[config.mk]
export PLATFORM = asap7
export DESIGN_NAME = key_search_ctrl
export DESIGN_NICKNAME = d
export VERILOG_FILES = /design/src/rtl/arc4_pkg.sv /design/src/rtl/key_search_ctrl.sv
export SDC_FILE = /design/constraint.sdc
export NUM_CORES = 1
export LEC_CHECK = 0
export BUFFER_PORTS_ARGS = -buffer_cell BUFx2_ASAP7_75t_R
export CAP_MARGIN = 25
export CORE_MARGIN = 2
export CORE_UTILIZATION = 50
export CORNER = BC
export DETAILED_ROUTE_END_ITERATION = 6
export PLACE_DENSITY = 0.75
export RECOVER_POWER = 50
export SLEW_MARGIN = 40
export SYNTH_ARGS = -nofsm -noshare
export SYNTH_HDL_FRONTEND = slang
export SYNTH_SLANG_ARGS = --single-unit
[constraint.sdc]
# times in ps, capacitances in fF
create_clock -name clk -period 485 [get_ports clk]
set_input_delay 97 -clock clk [delete_from_list [all_inputs] [get_ports clk]]
set_output_delay 97 -clock clk [all_outputs]
set_load 0.5 [all_outputs]
[src/rtl/arc4_pkg.sv]
// Shared types and constants for the ARC4 key search controller.
// Covers the state encoding, the printable-ASCII window and the key width.
package arc4_pkg;

   localparam int KEY_W = 24;

   localparam logic [7:0] PRINT_LO = 8'h20;
   localparam logic [7:0] PRINT_HI = 8'h7E;

   typedef enum logic [3:0] {
      KS_IDLE      = 4'd0,
      KS_START     = 4'd1,
      KS_WAIT_BUSY = 4'd2,
      KS_WAIT_DONE = 4'd3,
      KS_RD_LEN    = 4'd4,
      KS_LEN_WAIT  = 4'd5,
      KS_RD_BYTE   = 4'd6,
      KS_BYTE_WAIT = 4'd7,
      KS_NEXT      = 4'd8,
      KS_DONE      = 4'd9
   } ks_state_t;

   function automatic logic is_print(input logic [7:0] b);
      return (b >= PRINT_LO) && (b <= PRINT_HI);
   endfunction

endpackage

[src/rtl/key_search_ctrl.sv]
// Steps arc4 over a key range and scans each plaintext for printable ASCII.
// Owns the plaintext port: arc4 writes it, then the scanner reads it back.
module key_search_ctrl
   import arc4_pkg::*;
#(
   parameter logic [KEY_W-1:0] KEY_START = 24'h000000,
   parameter logic [KEY_W-1:0] KEY_STEP  = 24'h000001,
   parameter logic [KEY_W-1:0] KEY_LAST  = 24'hFFFFFF
) (
   input  logic             clk,
   input  logic             rst_n,
   input  logic             en,
   output logic             rdy,
   output logic [KEY_W-1:0] key,
   output logic             key_valid,
   output logic             a4_en,
   input  logic             a4_rdy,
   output logic [KEY_W-1:0] a4_key,
   input  logic [7:0]       a4_pt_addr,
   input  logic [7:0]       a4_pt_wrdata,
   input  logic             a4_pt_wren,
   output logic [7:0]       pt_addr,
   output logic [7:0]       pt_wrdata,
   output logic             pt_wren,
   input  logic [7:0]       pt_rddata
);

   ks_state_t        state_q, state_d;
   logic             rdy_q, rdy_d;
   logic [KEY_W-1:0] key_q, key_d;
   logic             key_valid_q, key_valid_d;
   logic             a4_en_q, a4_en_d;
   logic [KEY_W-1:0] a4_key_q, a4_key_d;
   logic [7:0]       addr_q, addr_d;
   logic [7:0]       len_q, len_d;
   logic [KEY_W:0]   next_key;
   logic             in_arc4;

   // Carry out of bit 23 means the step wrapped past the key space.
   assign next_key = {1'b0, a4_key_q} + {1'b0, KEY_STEP};

   always_comb begin
      state_d     = state_q;
      key_d       = key_q;
      key_valid_d = key_valid_q;
      a4_en_d     = 1'b0;
      a4_key_d    = a4_key_q;
      addr_d      = addr_q;
      len_d       = len_q;
      unique case (state_q)
         KS_IDLE, KS_DONE: begin
            if (en) begin
               state_d     = KS_START;
               key_valid_d = 1'b0;
               a4_key_d    = KEY_START;
            end
         end
         KS_START: begin
            if (a4_rdy) begin
               a4_en_d = 1'b1;
               state_d = KS_WAIT_BUSY;
            end
         end
         KS_WAIT_BUSY: begin
            if (!a4_rdy) state_d = KS_WAIT_DONE;
         end
         KS_WAIT_DONE: begin
            if (a4_rdy) begin
               addr_d  = 8'd0;
               state_d = KS_RD_LEN;
            end
         end
         KS_RD_LEN: begin
            state_d = KS_LEN_WAIT;
         end
         KS_LEN_WAIT: begin
            len_d = pt_rddata;
            if (pt_rddata == 8'd0) begin
               key_d       = a4_key_q;
               key_valid_d = 1'b1;
               state_d     = KS_DONE;
            end else begin
               addr_d  = 8'd1;
               state_d = KS_RD_BYTE;
            end
         end
         KS_RD_BYTE: begin
            state_d = KS_BYTE_WAIT;
         end
         KS_BYTE_WAIT: begin
            if (!is_print(pt_rddata)) begin
               state_d = KS_NEXT;
            end else if (addr_q == len_q) begin
               key_d       = a4_key_q;
               key_valid_d = 1'b1;
               state_d     = KS_DONE;
            end else begin
               addr_d  = addr_q + 8'd1;
               state_d = KS_RD_BYTE;
            end
         end
         KS_NEXT: begin
            if (next_key[KEY_W] ||
                (next_key[KEY_W-1:0] > KEY_LAST)) begin
               state_d = KS_DONE;
            end else begin
               a4_key_d = next_key[KEY_W-1:0];
               state_d  = KS_START;
            end
         end
         default: begin
            state_d = KS_IDLE;
         end
      endcase
      rdy_d = (state_d == KS_IDLE) || (state_d == KS_DONE);
   end

   always_ff @(posedge clk or negedge rst_n) begin
      if (!rst_n) begin
         state_q     <= KS_IDLE;
         rdy_q       <= 1'b1;
         key_q       <= '0;
         key_valid_q <= 1'b0;
         a4_en_q     <= 1'b0;
         a4_key_q    <= KEY_START;
         addr_q      <= 8'd0;
         len_q       <= 8'd0;
      end else begin
         state_q     <= state_d;
         rdy_q       <= rdy_d;
         key_q       <= key_d;
         key_valid_q <= key_valid_d;
         a4_en_q     <= a4_en_d;
         a4_key_q    <= a4_key_d;
         addr_q      <= addr_d;
         len_q       <= len_d;
      end
   end

   assign in_arc4 = (state_q == KS_START) ||
                    (state_q == KS_WAIT_BUSY) ||
                    (state_q == KS_WAIT_DONE);

   always_comb begin
      pt_addr   = addr_q;
      pt_wrdata = 8'd0;
      pt_wren   = 1'b0;
      unique case (1'b1)
         in_arc4: begin
            pt_addr   = a4_pt_addr;
            pt_wrdata = a4_pt_wrdata;
            pt_wren   = a4_pt_wren;
         end
         default: begin
            pt_addr   = addr_q;
         end
      endcase
   end

   assign rdy       = rdy_q;
   assign key       = key_q;
   assign key_valid = key_valid_q;
   assign a4_en     = a4_en_q;
   assign a4_key    = a4_key_q;

endmodule

Yosys cells after proc, flatten, opt, wreduce, memory -nomap -nowiden
Index checks and enable logic that the tools add are counted.
W data, S select, Z words.
{"block": "totals", "latchBits": 0, "ram_bits": 0, "register_bits": 71, "n_memories": 0, "wordCells": 78, "out_inout_bits": 68, "rom_bits": 0}
{"block": "classes", "shift": 0, "mux": 31, "order_cmp": 2, "bitwise_logic": 0, "n_reduce_logical": 16, "n_eq_ne": 19, "addsub": 2, "mul": 0, "div": 0}
{"operator": "$mux W24", "n": 5}
{"operator": "$pmux W24 S2", "n": 2}
{"operator": "$mux W8", "n": 6}
{"operator": "$pmux W4 S9", "n": 1}
{"operator": "$mux W4", "n": 8}
{"operator": "$add A24 B1 Y25 const B", "n": 1}
{"operator": "$pmux W8 S3", "n": 1}
{"operator": "$eq A4 B3 Y1 const B", "n": 4}
{"operator": "$ne A2 B2 Y1 const B", "n": 8}
{"operator": "$eq A4 B4 Y1 const B", "n": 3}
{"operator": "$reduce_and A5 Y1", "n": 2}
{"operator": "$add A8 B1 Y8 const B", "n": 1}
{"operator": "$eq A4 B2 Y1 const B", "n": 2}
{"operator": "$eq A8 B8 Y1", "n": 1}
{"operator": "$ge A8 B6 Y1 const B", "n": 1}
{"operator": "$le A8 B7 Y1 const B", "n": 1}
{"operator": "$logic_not A4 Y1", "n": 2}
{"operator": "$logic_not A8 Y1", "n": 1}
{"operator": "$mux W1", "n": 7}
{"operator": "$reduce_bool A3 Y1", "n": 2}
{"operator": "$eq A4 B1 Y1 const B", "n": 1}
{"operator": "$reduce_and A4 Y1", "n": 1}
{"operator": "$reduce_bool A2 Y1", "n": 2}
{"operator": "$logic_or A1 B1 Y1", "n": 3}
{"operator": "other kinds (4)", "n": 4}

Logic depth before layout (Yosys ltp)
Gate-level depths: netlist of run 1.
{"block": "logic_depth", "word_depth": 6, "depth_mapped": 8, "depth_no_buf": 6}

Worst setup path after synthesis of run 1
Ideal clock, no wire load.
{"block": "synth_path", "path_kind": "in2reg", "start": "in pt_rddata[5]", "end": "reg key_q[10] (netlist: key[10])", "cell_stages": 7, "path_slack_ps": 197.4, "arrival_time_ps": 272.9, "setup_time_ps": 14.7, "n_path_buf": 2, "cell_sequence": "OR4x1 OR5x1 OR2x2 AOI21x1 BUFx2 BUFx2 OA21x2"}
{"block": "synth_via", "elab_chain_len": 4, "elab_cells_between_ends": 7}
{"element": "from (decl)", "line_no": "key_search_ctrl.sv:25", "rtl": "input logic [7:0] pt_rddata"}
{"element": "$ge A8 B6 Y1 / $le A8 B7 Y1 (equally long branches)", "line_no": "arc4_pkg.sv:24", "rtl": "return (b >= PRINT_LO) && (b <= PRINT_HI);"}
{"element": "$logic_and A1 B1 Y1", "line_no": "arc4_pkg.sv:24"}
{"element": "$ne A2 B2 Y1 (no source line)"}
{"element": "$reduce_and A4 Y1 (no source line) *"}
{"element": "to (signal assigned)", "line_no": "key_search_ctrl.sv:131", "rtl": "key_q <= key_d;"}
{"element": "to (decl)", "line_no": "key_search_ctrl.sv:30", "rtl": "logic [KEY_W-1:0] key_q, key_d;"}
Mark *: on every way between the ends. The rest lies on a longest branch, timed or not.
A chain may end at the register's enable or synchronous reset.

Worst setup path after layout of run 1
{"block": "layout_path", "start": "reg state_q[0]", "end": "out pt_addr[6]"}
{"block": "layout_via", "elab_chain_len": 4, "elab_cells_between_ends": 6}
{"element": "from (decl)", "line_no": "key_search_ctrl.sv:28", "rtl": "ks_state_t state_q, state_d;"}
{"element": "from (signal assigned)", "line_no": "key_search_ctrl.sv:129", "rtl": "state_q <= state_d;"}
{"element": "$eq A4 B1 Y1 / $eq A4 B2 Y1 (equally long branches)", "line_no": "key_search_ctrl.sv:140, key_search_ctrl.sv:141"}
{"element": "$logic_or A1 B1 Y1", "line_no": "key_search_ctrl.sv:140", "rtl": "assign in_arc4 = (state_q == KS_START) ||"}
{"element": "$logic_or A1 B1 Y1 *", "line_no": "key_search_ctrl.sv:141", "rtl": "(state_q == KS_WAIT_BUSY) ||"}
{"element": "$mux W8 *", "line_no": "key_search_ctrl.sv:148", "rtl": "unique case (1'b1)"}
{"element": "to (decl)", "line_no": "key_search_ctrl.sv:22", "rtl": "output logic [7:0] pt_addr,"}
Marked as above.

==> results of run 1 <==
==> flip-flops by register name (all words and copies together) (netlist names) <==
signal / cells
addr_q: 8
rdy: 1
key_valid: 1
a4_key: 24
len_q: 8
key: 24
state_q: 4
a4_en: 1
==> per-stage QoR <==
| step | hold WS (ps) | instance area (sq um) | util | cells |
|---|---|---|---|---|
| 6_report | 48.41 | 71.17 | 0.6289 | 668 |
| 5_1_grt | 50.12 | 71.17 | 0.6289 | 668 |
| 4_1_cts | 48.60 | 71.18 | 0.6290 | 668 |
| 3_5_place_dp | 48.08 | 69.53 | 0.6145 | 652 |
| 3_3_place_gp | 47.91 | 69.39 | 0.6132 | 651 |
| 2_1_floorplan | 44.39 | 61.56 | - | 496 |
==> power groups by stage <==
stage                     registers (mW)  clock network (mW)  logic (mW)
final                              0.263               0.149       0.343
after global routing               0.265               0.157       0.361
after CTS                          0.262               0.151       0.345
after detailed placement           0.267                   0       0.345
after global placement             0.266                   0       0.340
after floorplan                    0.249                   0       0.280
==> critical path, stage by stage, from the launching register on <==
cell and delay (ps):
DFFASRHQNx1 69, NAND2x1 24, AND3x1 73, NOR2x1 18
AO21x1 19, BUFx2 14
==> cell usage in the layout, fill, tap and decap left out, types with 3 or more instances in the layout <==
cell and n:
AND2x2 17, AND3x1 13, AND4x1 8, AO21x1 33, AOI211x1 4, AOI21x1 6
BUFx2 97, BUFx4 9, DFFASRHQNx1 71, INVx1 68, INVx3 4, NAND2x1 33
NOR2x1 22, OA211x2 16, OA21x2 32, OAI21x1 16, OR2x2 9, OR3x1 17
OR4x1 13, OR5x1 5, TIEHIx1 71, XNOR2x2 3, XOR2x2 8
==> area by class of cell <==
class / count / area share
Inverter: 68 / 0.04179
Timing Repair Buffer: 99 / 0.1035
Multi-Input combinational cell: 265 / 0.3778
Sequential cell: 71 / 0.3782
Tap cell: 78 / 0.03196
Tie cell: 71 / 0.04364
Clock inverter: 5 / 0.005327
Clock buffer: 11 / 0.01782
==> path summary, 6_finish.rpt <==
path,end,slack (ps),startpoint
hold / removal,a4_key[23],48,a4_key[23]
setup / recovery,pt_addr[6],117,state_q[0]
max in group asynchronous,len_q[2],302,rst_n
setup reg to reg,a4_key[11],164,a4_key[3]
hold reg to reg,a4_key[23],48,a4_key[23]
min in group asynchronous,key[18],70,rst_n
==> metal layers <==
metal	share of wire	routed length (microns)	track usage
M2	0.36	449	0.1495
M3	0.49	617	0.1395
M4	0.097	121	0.02493
M5	0.047	58	0.01992
M6	0	0	0
M7	0	0	0
==> cells by family (layout without fill, tap and decap cells) <==
kind of cell | count (synthesis) | after routing
xor gates and xnor gates | 11 | 11
and+or+nand+nor | 142 | 142
buffers and inverters | 89 | 183
other | 1 | 71
DFF | 71 | 71
AOI/OAI and AO/OA | 112 | 112
==> impl_results.md, run 1 <==
- Die span in y: 14.82 microns
- Clock buffer depth: 2
- FF/Latch Area: 26.91 sq um
- Fin crit share: 0.7598
- Slew headroom: 0.4830
- Post-layout worst setup margin: 116.5 ps
- IO buf count: 96
- Seq pwr share: 0.348
- Core box area: 113.2 sq um
- Leading area contributor after synthesis: DFFASRHQNx1
- Register area share after synthesis: 0.4601
- Final setup viols: 0
- Critical Path AT: 271 ps
- Dpl hpwl: 991.5 microns
- Vias per std cell: 6.512
- Antenna fix cells: 0
- GRT overflow: 0
- #FFs+latches synth: 71
- Final hold vios: 0
- Synth top area cells: DFFASRHQNx1 (46%), OA21x2 (5.6%), INVx1 (5.1%), AO21x1 (4.9%), NAND2x1 (4.9%)
- Crit path kind: reg -> out
- H-tree levels: 3
- Count leader, synth: DFFASRHQNx1
- Crit-path max FO: 25
- Cts hold-fix bufs: 0
- Adder-cell share of the synthesized area: 0
- Power Dens Cells: 10600 mW/mm^2
- First-pass GRT wire length: 1945 microns
- Net Sw Frac: 0.3912
- Clk pwr share: 0.198
- Setup crit end kind: output port
- Chip width: 14.82 microns
- Initial DRC count: 71
- Drt pass-1 iters: 3
- Mapped Area: 58.50 sq um
- Max VDD drop: 4.120 mV
- RSZ-0062 raised after global routing: no
- CP Launch Type: register
- LEAKAGE: 36.23 nW
- Total power draw: 754.2 uW
- Via Count: 4350
- Vias in the first global route: 3989
- # rows: 39
- Required time of the critical path: 388 ps
- GPL Wtd Cong: 0.5545
- Synth Instances: 426
- DRT Wirelength: 1247 microns
- Clock-pin slew on the worst setup and hold paths: 17 ps
- Hold Path Stages: 1
- Simple-Gate Fraction of Synth Area: 0.2246
- Wire per inst: 1.867 microns
- Max Fclk: 2714 MHz
- Post CTS Setup Buffer Count: 0
- CTS Buf Count: 9
- Post-CTS Resized: 0
- Main flop type after synthesis: DFFASRHQNx1
- Die area: 219.5 sq um
- Combinational power share: 0.454
- Most common library cells after synthesis: DFFASRHQNx1 (71), INVx1 (68), AO21x1 (33), NAND2x1 (33), OA21x2 (32)
- Post-route minimum period: 368.5 ps
- IO Pins: 97
- Final Max Slew Viols: 0
- Total GRT Usage: 0.06831
- Power Internal: 459.2 uW
- Compound-cell area share of the yosys netlist: 0.2049
- P_sw: 295.0 uW
- CTS Root Cell: BUFx4
- Clock skew: 2.808 ps
- Worst skew pair latency: 47 ps
- Area Overhead vs Synth: 21.66%
- Status: finished, final reports clean
- Layout cell share with drive strength beyond 1: 0.3441
- Max-cap violations: 0
- Largest net degree at the start of global routing: 47
- Post-route DRC violation count: 0
- DRT antenna net count: 0
- Net count, final: 614
- Xor-xnor portion of the synthesized cell area: 0.03016
- Syn_area_per_cell: 0.1373 sq um
- CTS tree: done
- Hold Path Class: reg -> reg
- Clock sinks: 71
- Setup slack at placement: 152.4 ps
- Top-area cell type share of the netlist area: 0.4601
- Fillers: 624
- Initial core utilization: 0.5169
- Worst slew pin tran: 165.4 ps
- Largest family of logic cells by synthesized area: simple AND/OR/NAND/NOR gates
- Yosys cell types: 30
- Ys async rst share: 1.000
- Ys Warns: 1
- Multi-input logic area: 26.89 sq um
- Setup TNS Final: 0 ps
- R2R cell count: 6
No activity file was read; power rests on OpenSTA's default activity.
==> run 2: changes to the inputs <==
clock period = 340 ps   (was 485 ps; I/O delays follow)
==> run 2 against run 1 <==
Against the previous run:
- sequential power grew 42%
- critical path depth is 1 higher
- critical endpoint is now pt_addr[7]
- flip-flop and latch count stayed put
- global-route usage fell by 0.14 points
- clock-buffer cell count grew 3
- first-iteration DRC count up 17%
- setup slack worse by 81 ps
- sequential share of layout area decreased by 0.14 points
- combinational power grew 43%
- register-to-register slack worse by 130 ps
- power up 45%
- worst hold slack got worse by 13 ps
==> impl_results.md, run 2 (synthesized netlist as in run 1, its figures left out) <==
- M2 wire length: 434 microns (was 449 microns)
- Cts hold-fix bufs: 0 (unchanged)
- Max Fclk: 3280 MHz
- CTS Root Cell: BUFx4 (unchanged)
- Final hold vios: 0 (unchanged)
- Crit-path max FO: 25 (unchanged)
- R2R setup slack: 39 ps (was 164 ps)
- Vias in the first global route: 3915 (was 3989)
- Total power draw: 1.093 mW (was 754.2 uW)
- Hold Path Class: in -> reg (was reg -> reg)
- Post-CTS Resized: 0 (unchanged)
- Worst slew pin tran: 133.4 ps (was 165.4 ps)
- IO buf count: 96 (unchanged)
- Worst r2r dst: a4_key[4] (was a4_key[11])
- Clock-pin slew on the worst setup and hold paths: 16 ps (was 17 ps)
- Vias per std cell: 6.537 (was 6.512)
- Area Overhead vs Synth: 22.11% (was 21.66%)
- Critical Path AT: 237 ps (was 271 ps)
- DRT antenna net count: 0 (unchanged)
- Drt pass-1 iters: 5 (was 3)
- Die area: 219.5 sq um (unchanged)
- M4 WL post-DR: 131 microns (was 121 microns)
- Chip width: 14.82 microns (unchanged)
- R2R cell count: 7 (was 6)
- Most frequent cells in the layout: BUFx2 (99), DFFASRHQNx1 (71), TIEHIx1 (71), INVx1 (68) (was BUFx2 (97), DFFASRHQNx1 (71), TIEHIx1 (71), INVx1 (68))
- Die span in y: 14.82 microns (unchanged)
- Post CTS Setup Buffer Count: 0 (unchanged)
- Setup crit end kind: output port (unchanged)
- IO Pins: 97 (unchanged)
- Crit path from: state_q[0] (unchanged)
- Max VDD drop: 5.366 mV (was 4.120 mV)
- GRT overflow: 0 (unchanged)
- Antenna fix cells: 0 (unchanged)
- Wire per inst: 1.833 microns (was 1.867 microns)
- Clock skew: 2.814 ps (was 2.808 ps)
- Initial core utilization: 0.5169 (unchanged)
- Post-route DRC violation count: 0 (unchanged)
- Crit-path slowest cell: DFFASRHQNx1 (was AND3x1)
- Largest net degree at the start of global routing: 50 (was 47)
- Slew headroom: 0.5833 (was 0.4830)
- Wire length on M3: 589 microns (was 617 microns)
- Cell area after layout: 71.43 sq um (was 71.17 sq um)
- CP Launch Type: register (unchanged)
- CTS Buf Count: 9 (unchanged)
- Max-cap violations: 0 (unchanged)
- Clock sinks: 71 (unchanged)
- Commonest non-fill, non-tap cell in the layout: BUFx2 (unchanged)
- Final setup viols: 0 (unchanged)
- LEAKAGE: 36.49 nW (was 36.23 nW)
- Worst skew pair latency: 46 ps (was 47 ps)
- Placed inst area: 69.71 sq um (was 69.53 sq um)
- Post-route minimum period: 304.9 ps
- CTS tree: done (unchanged)
- Net count, final: 616 (was 614)
- Required time of the critical path: 272 ps (was 388 ps)
- Critical Path End: pt_addr[7] (was pt_addr[6])
- Dpl hpwl: 967 microns (was 991.5 microns)
- Initial DRC count: 83 (was 71)
- Setup TNS Final: 0 ps (unchanged)
- RSZ-0062 raised after global routing: no (unchanged)
- Power Dens Cells: 15300 mW/mm^2 (was 10600 mW/mm^2)
- Crit path kind: reg -> out (unchanged)
- Clock buffer depth: 2 (unchanged)
- Core box area: 113.2 sq um (unchanged)
- H-tree levels: 3 (unchanged)
- Via Count: 4380 (was 4350)
- Status: finished, final reports clean (unchanged)
- Fin crit share: 0.8967
- Reg2Reg Launch Point: a4_key[3] (unchanged)
- # rows: 39 (unchanged)
- Total GRT Usage: 0.06687 (was 0.06831)
- GPL Wtd Cong: 0.5754 (was 0.5545)
- Crit-path cells: NAND2x1 -> AND3x1 -> BUFx3 -> NOR2x1 -> AO21x1 -> BUFx2 (was NAND2x1 -> AND3x1 -> NOR2x1 -> AO21x1 -> BUFx2)
- Final Max Slew Viols: 0 (unchanged)
- CP max stage delay: 69 ps (was 73 ps)
- Layout cell share with drive strength beyond 1: 0.3463 (was 0.3441)
- DRT Wirelength: 1228 microns (was 1247 microns)
- First-pass GRT wire length: 1917 microns (was 1945 microns)
-- run 2: how the worst min path moves through the flow --
stage | from | endpoint | slack [ps] | cells past startpoint
after floorplan | rst_n | rdy | 42 | 0
after global placement | a4_key[23] | a4_key[23] | 47 | 1
after detailed placement | a4_key[23] | a4_key[23] | 47 | 1
after CTS | pt_rddata[4] | len_q[4] | 34 | 2
after global routing | pt_rddata[4] | len_q[4] | 32 | 2
final | pt_rddata[4] | len_q[4] | 35 | 2
-- run 2: where the power goes --
part / switching (mW) / internal [mW] / total (mW)
logic: 0.237 / 0.255 / 0.492
clock network: 0.109 / 0.119 / 0.228
registers: 0.0657 / 0.308 / 0.373
total: 0.411 / 0.682 / 1.09
-- run 2: worst max-delay path: cells and delay by family (launching register included) --
kind | cells | cell delay (ps)
compound gates | 1 | 17
buf+inv | 2 | 43
flops | 1 | 69
simple gates | 3 | 56
-- run 2: per-stage QoR --
| step | setup WS, ps | util | instances | hold WS, ps |
|---|---|---|---|---|
| after CTS | 34.94 | 0.6319 | 670 | 34.00 |
| after global placement | 50.97 | 0.6160 | 654 | 46.91 |
| after detailed placement | 47.69 | 0.6160 | 654 | 47.17 |
| final | 35.12 | 0.6312 | 670 | 35.45 |
| after global routing | 25.71 | 0.6312 | 670 | 32.39 |
| after floorplan | 79.93 | - | 496 | 42.21 |
-- run 2: routing by layer --
metal,track usage,part of all wire,vias up
M1,-,-,1677
M2,0.1456,0.35,2350
M3,0.1351,0.48,276
M4,0.02293,0.11,75
M5,0.02383,0.059,2
M6,0,0,0
M7,0,0,-
-- run 2: final cells by class --
class	count	area, sq um
clock buffer	14	1.648
clock inverter	2	0.1458
fill	654	41.73
inverter	68	2.974
multi-input combinational	265	26.89
sequential	71	26.91
tap	78	2.274
tie	71	3.106
timing repair buffer	101	7.480
==> run 3: changes to the inputs <==
ABC_AREA = 1   (was unset)
CORE_MARGIN = 1.2   (was 2)
PLACE_DENSITY = 0.74   (was 0.75)
==> run 3 against run 2 <==
Against the previous run:
- clock skew fell by 0.21 ps
- maximum frequency fell by 0.52%
- first-iteration DRC count rose by 36%
- sequential share of layout area fell by 6.3 points
- non-clock buffer count rose by 2
- final cell count rose by 18%
- synthesized cell count rose by 28%
- synthesized area rose by 25%
- core utilization fell by 3.2 points
- combinational power rose by 93%
- global-route usage rose by 2.0 points
- flip-flop and latch count did not move
- largest power group unchanged
- critical path type is now reg -> reg
==> impl_results.md, run 3 <==
- Drt pass-1 iters: 3 (was 5)
- Wire length on M3: 727 microns (was 589 microns)
- Wire per inst: 1.837 microns (was 1.833 microns)
- CTS Buf Count: 9 (unchanged)
- Ys Warns: 1 (unchanged)
- Cell area after layout: 85.75 sq um (was 71.43 sq um)
- Area Overhead vs Synth: 16.83% (was 22.11%)
- Clock buffer depth: 2 (unchanged)
- Max-cap violations: 0 (unchanged)
- Crit-path cells: INVx1 -> NOR2x1 -> AND2x2 -> NAND2x1 -> AND2x2 -> NAND2x2 -> BUFx3 -> NOR3x1 -> NOR2x1 (was NAND2x1 -> AND3x1 -> BUFx3 -> NOR2x1 -> AO21x1 -> BUFx2)
- Net count, final: 730 (was 616)
- Post CTS Setup Buffer Count: 0 (unchanged)
- CP max stage delay: 48 ps (was 69 ps)
- IO buf count: 96 (unchanged)
- R2R cell count: 9 (was 7)
- Final hold vios: 0 (unchanged)
- Fillers: 764 (was 654)
- Post-CTS Resized: 0 (unchanged)
- Register area share after synthesis: 0.3667 (was 0.4601)
- Core box area: 143.1 sq um (was 113.2 sq um)
- Synth top area cells: DFFASRHQNx1 (37%), NOR2x1 (9.5%), NAND2x1 (7.5%), NOR3x1 (6.1%), XOR2x2 (5.5%) (was DFFASRHQNx1 (46%), OA21x2 (5.6%), INVx1 (5.1%), AO21x1 (4.9%), NAND2x1 (4.9%))
- M4 WL post-DR: 131 microns (unchanged)
- Critical Path End: key[11] (was pt_addr[7])
- DRT antenna net count: 0 (unchanged)
- M2 wire length: 540 microns (was 434 microns)
- Synth Instances: 547 (was 426)
- GRT overflow: 0 (unchanged)
- WHS: 27.96 ps (was 35.45 ps)
- Via Count: 5176 (was 4380)
- Initial DRC count: 113 (was 83)
- Worst slew pin tran: 189.7 ps (was 133.4 ps)
- R2R setup slack: 34 ps (was 39 ps)
- Largest family of logic cells by synthesized area: simple AND/OR/NAND/NOR gates (unchanged)
- Setup crit end kind: register (was output port)
- Crit-path max FO: 25 (unchanged)
- Setup TNS Final: 0 ps (unchanged)
- Crit path kind: reg -> reg (was reg -> out)
- Total power draw: 1.643 mW (was 1.093 mW)
- DRT Wirelength: 1457 microns (was 1228 microns)
- Multi-input logic area: 40.26 sq um (was 26.89 sq um)
- Initial core utilization: 0.5130 (was 0.5169)
- Leading area contributor after synthesis: DFFASRHQNx1 (unchanged)
- Post-layout worst setup margin: 33.53 ps (was 35.12 ps)
- Placed insts: 778 (was 654)
- Max VDD drop: 6.162 mV (was 5.366 mV)
- Compound-cell area share of the yosys netlist: 0.1790 (was 0.2049)
- Slew headroom: 0.4071 (was 0.5833)
- Critical Path AT: 339 ps (was 237 ps)
- Cts hold-fix bufs: 0 (unchanged)
- Most frequent cells in the layout: BUFx2 (98), NOR2x1 (80), INVx1 (75), DFFASRHQNx1 (71), TIEHIx1 (71) (was BUFx2 (99), DFFASRHQNx1 (71), TIEHIx1 (71), INVx1 (68))
- Dpl hpwl: 1124 microns (was 967 microns)
- Chip width: 14.52 microns (was 14.82 microns)
- Die area: 210.7 sq um (was 219.5 sq um)
- First-pass GRT wire length: 2387 microns (was 1917 microns)
- CTS tree: done (unchanged)
- Post-route DRC violation count: 0 (unchanged)
- Die span in y: 14.52 microns (was 14.82 microns)
- #FFs+latches synth: 71 (unchanged)
- IO Pins: 97 (unchanged)
- Final Max Slew Viols: 0 (unchanged)
- Syn_area_per_cell: 0.1342 sq um (was 0.1373 sq um)
- H-tree levels: 3 (unchanged)
- Reg2Reg Launch Point: state_q[1] (was a4_key[3])
- FF/Latch Area: 26.91 sq um (unchanged)
- Count leader, synth: NOR2x1 (was DFFASRHQNx1)
- Fin crit share: 0.9014 (was 0.8967)
- Max Fclk: 3263 MHz (was 3280 MHz)
- Worst r2r dst: key[11] (was a4_key[4])
- Status: finished, final reports clean (unchanged)
- Most common library cells after synthesis: NOR2x1 (80), INVx1 (74), DFFASRHQNx1 (71) (was DFFASRHQNx1 (71), INVx1 (68), AO21x1 (33), NAND2x1 (33), OA21x2 (32))
- Adder-cell share of the synthesized area: 0 (unchanged)
- Setup slack at placement: 57.48 ps (was 47.69 ps)
- CTS Root Cell: BUFx4 (unchanged)
- Ys async rst share: 1.000 (unchanged)
- Antenna fix cells: 0 (unchanged)
- Mapped Area: 73.40 sq um (was 58.50 sq um)
- Placed inst area: 84.10 sq um (was 69.71 sq um)
- Layout cell share with drive strength beyond 1: 0.2823 (was 0.3463)
- Vias per std cell: 6.527 (was 6.537)
- Clock-pin slew on the worst setup and hold paths: 16 ps (about the same)
- Required time of the critical path: 373 ps (was 272 ps)
- Simple-Gate Fraction of Synth Area: 0.2952 (was 0.2246)
- RSZ-0062 raised after global routing: no (unchanged)
- Hold Path Class: in -> async (was in -> reg)
- CP Launch Type: register (unchanged)
- Clock skew: 2.600 ps (was 2.814 ps)
- Non-Filler Instances: 793 (was 670)
- Commonest non-fill, non-tap cell in the layout: BUFx2 (unchanged)
- Xor-xnor portion of the synthesized cell area: 0.07429 (was 0.03016)
- Crit path from: state_q[1] (was state_q[0])
- LEAKAGE: 41.88 nW (was 36.49 nW)
- Top-area cell type share of the netlist area: 0.3667 (was 0.4601)
- Yosys cell types: 28 (was 30)
- Largest net degree at the start of global routing: 55 (was 50)
- Clock sinks: 71 (unchanged)
- GPL Wtd Cong: 0.5386 (was 0.5754)
- Crit-path slowest cell: DFFASRHQNx1 (unchanged)
- Power Dens Cells: 19170 mW/mm^2 (was 15300 mW/mm^2)
- Main flop type after synthesis: DFFASRHQNx1 (unchanged)
- Final setup viols: 0 (unchanged)
- Post-route minimum period: 306.5 ps (was 304.9 ps)
- # rows: 44 (was 39)
- Vias in the first global route: 4903 (was 3915)
- Total GRT Usage: 0.08678 (was 0.06687)
- Worst skew pair latency: 47 ps (was 46 ps)
- Post-layout util: 0.5994 (was 0.6312)
run 3: cell count changes in the layout (fill, tap and decap cells not counted), sizes merged, moves of 10 or more:
| cell | before | now |
|---|---|---|
| OR4 | 13 | 3 |
| OR3 | 18 | 1 |
| NOR2 | 22 | 80 |
| INV | 70 | 81 |
| AO21 | 33 | 16 |
| NOR3 | 1 | 28 |
| OAI21 | 16 | 31 |
| AOI21 | 6 | 31 |
| OA21 | 32 | 11 |
| NAND2 | 33 | 66 |
| XOR2 | 8 | 25 |
| OAI22 | 1 | 15 |
run 3: worst max-delay path, delay by kind of cell (launching register included):
kind / cells / cell delay, ps
DFF: 1 / 48
and+or+nand+nor: 7 / 143
buffers and inverters: 2 / 86
run 3: where the power goes:
group          total [mW]  internal (mW)  switching [mW]
Clock               0.228          0.116           0.112
Combinational       0.950          0.408           0.542
Sequential          0.466          0.398          0.0680
run 3: cell type report:
type,count,area share
Inverter,79,0.04166
Multi-Input combinational cell,366,0.4695
Tie cell,71,0.03622
Clock inverter,2,0.001870
Timing Repair Buffer,103,0.08859
Clock buffer,13,0.01836
Sequential cell,71,0.3139
Tap cell,88,0.02993
run 3: worst min-delay path by stage:
stage	to	from	cells past startpoint	slack, ps
global route	state_q[1]	rst_n	1	25
finish	a4_en	rst_n	1	28
CTS	a4_en	rst_n	1	27
global placement	a4_key[23]	a4_key[23]	1	39
floorplan	key_valid	key_valid	1	38
detailed placement	key_valid	key_valid	1	40
run 3: layer usage:
layer	vias to the layer above	share of wire	track usage
M4	69	0.090	0.02443
M1	1967	-	-
M7	-	0	0
M5	0	0.039	0.03060
M6	0	0	0
M3	292	0.50	0.1741
M2	2848	0.37	0.1938
run 3: cell families after synthesis:
| logic type | count (synthesis) |
|---|---|
| compound gates | 114 |
| flops | 71 |
| xor+xnor | 34 |
| buf+inv | 109 |
| simple gates | 218 |
| other cells | 1 |
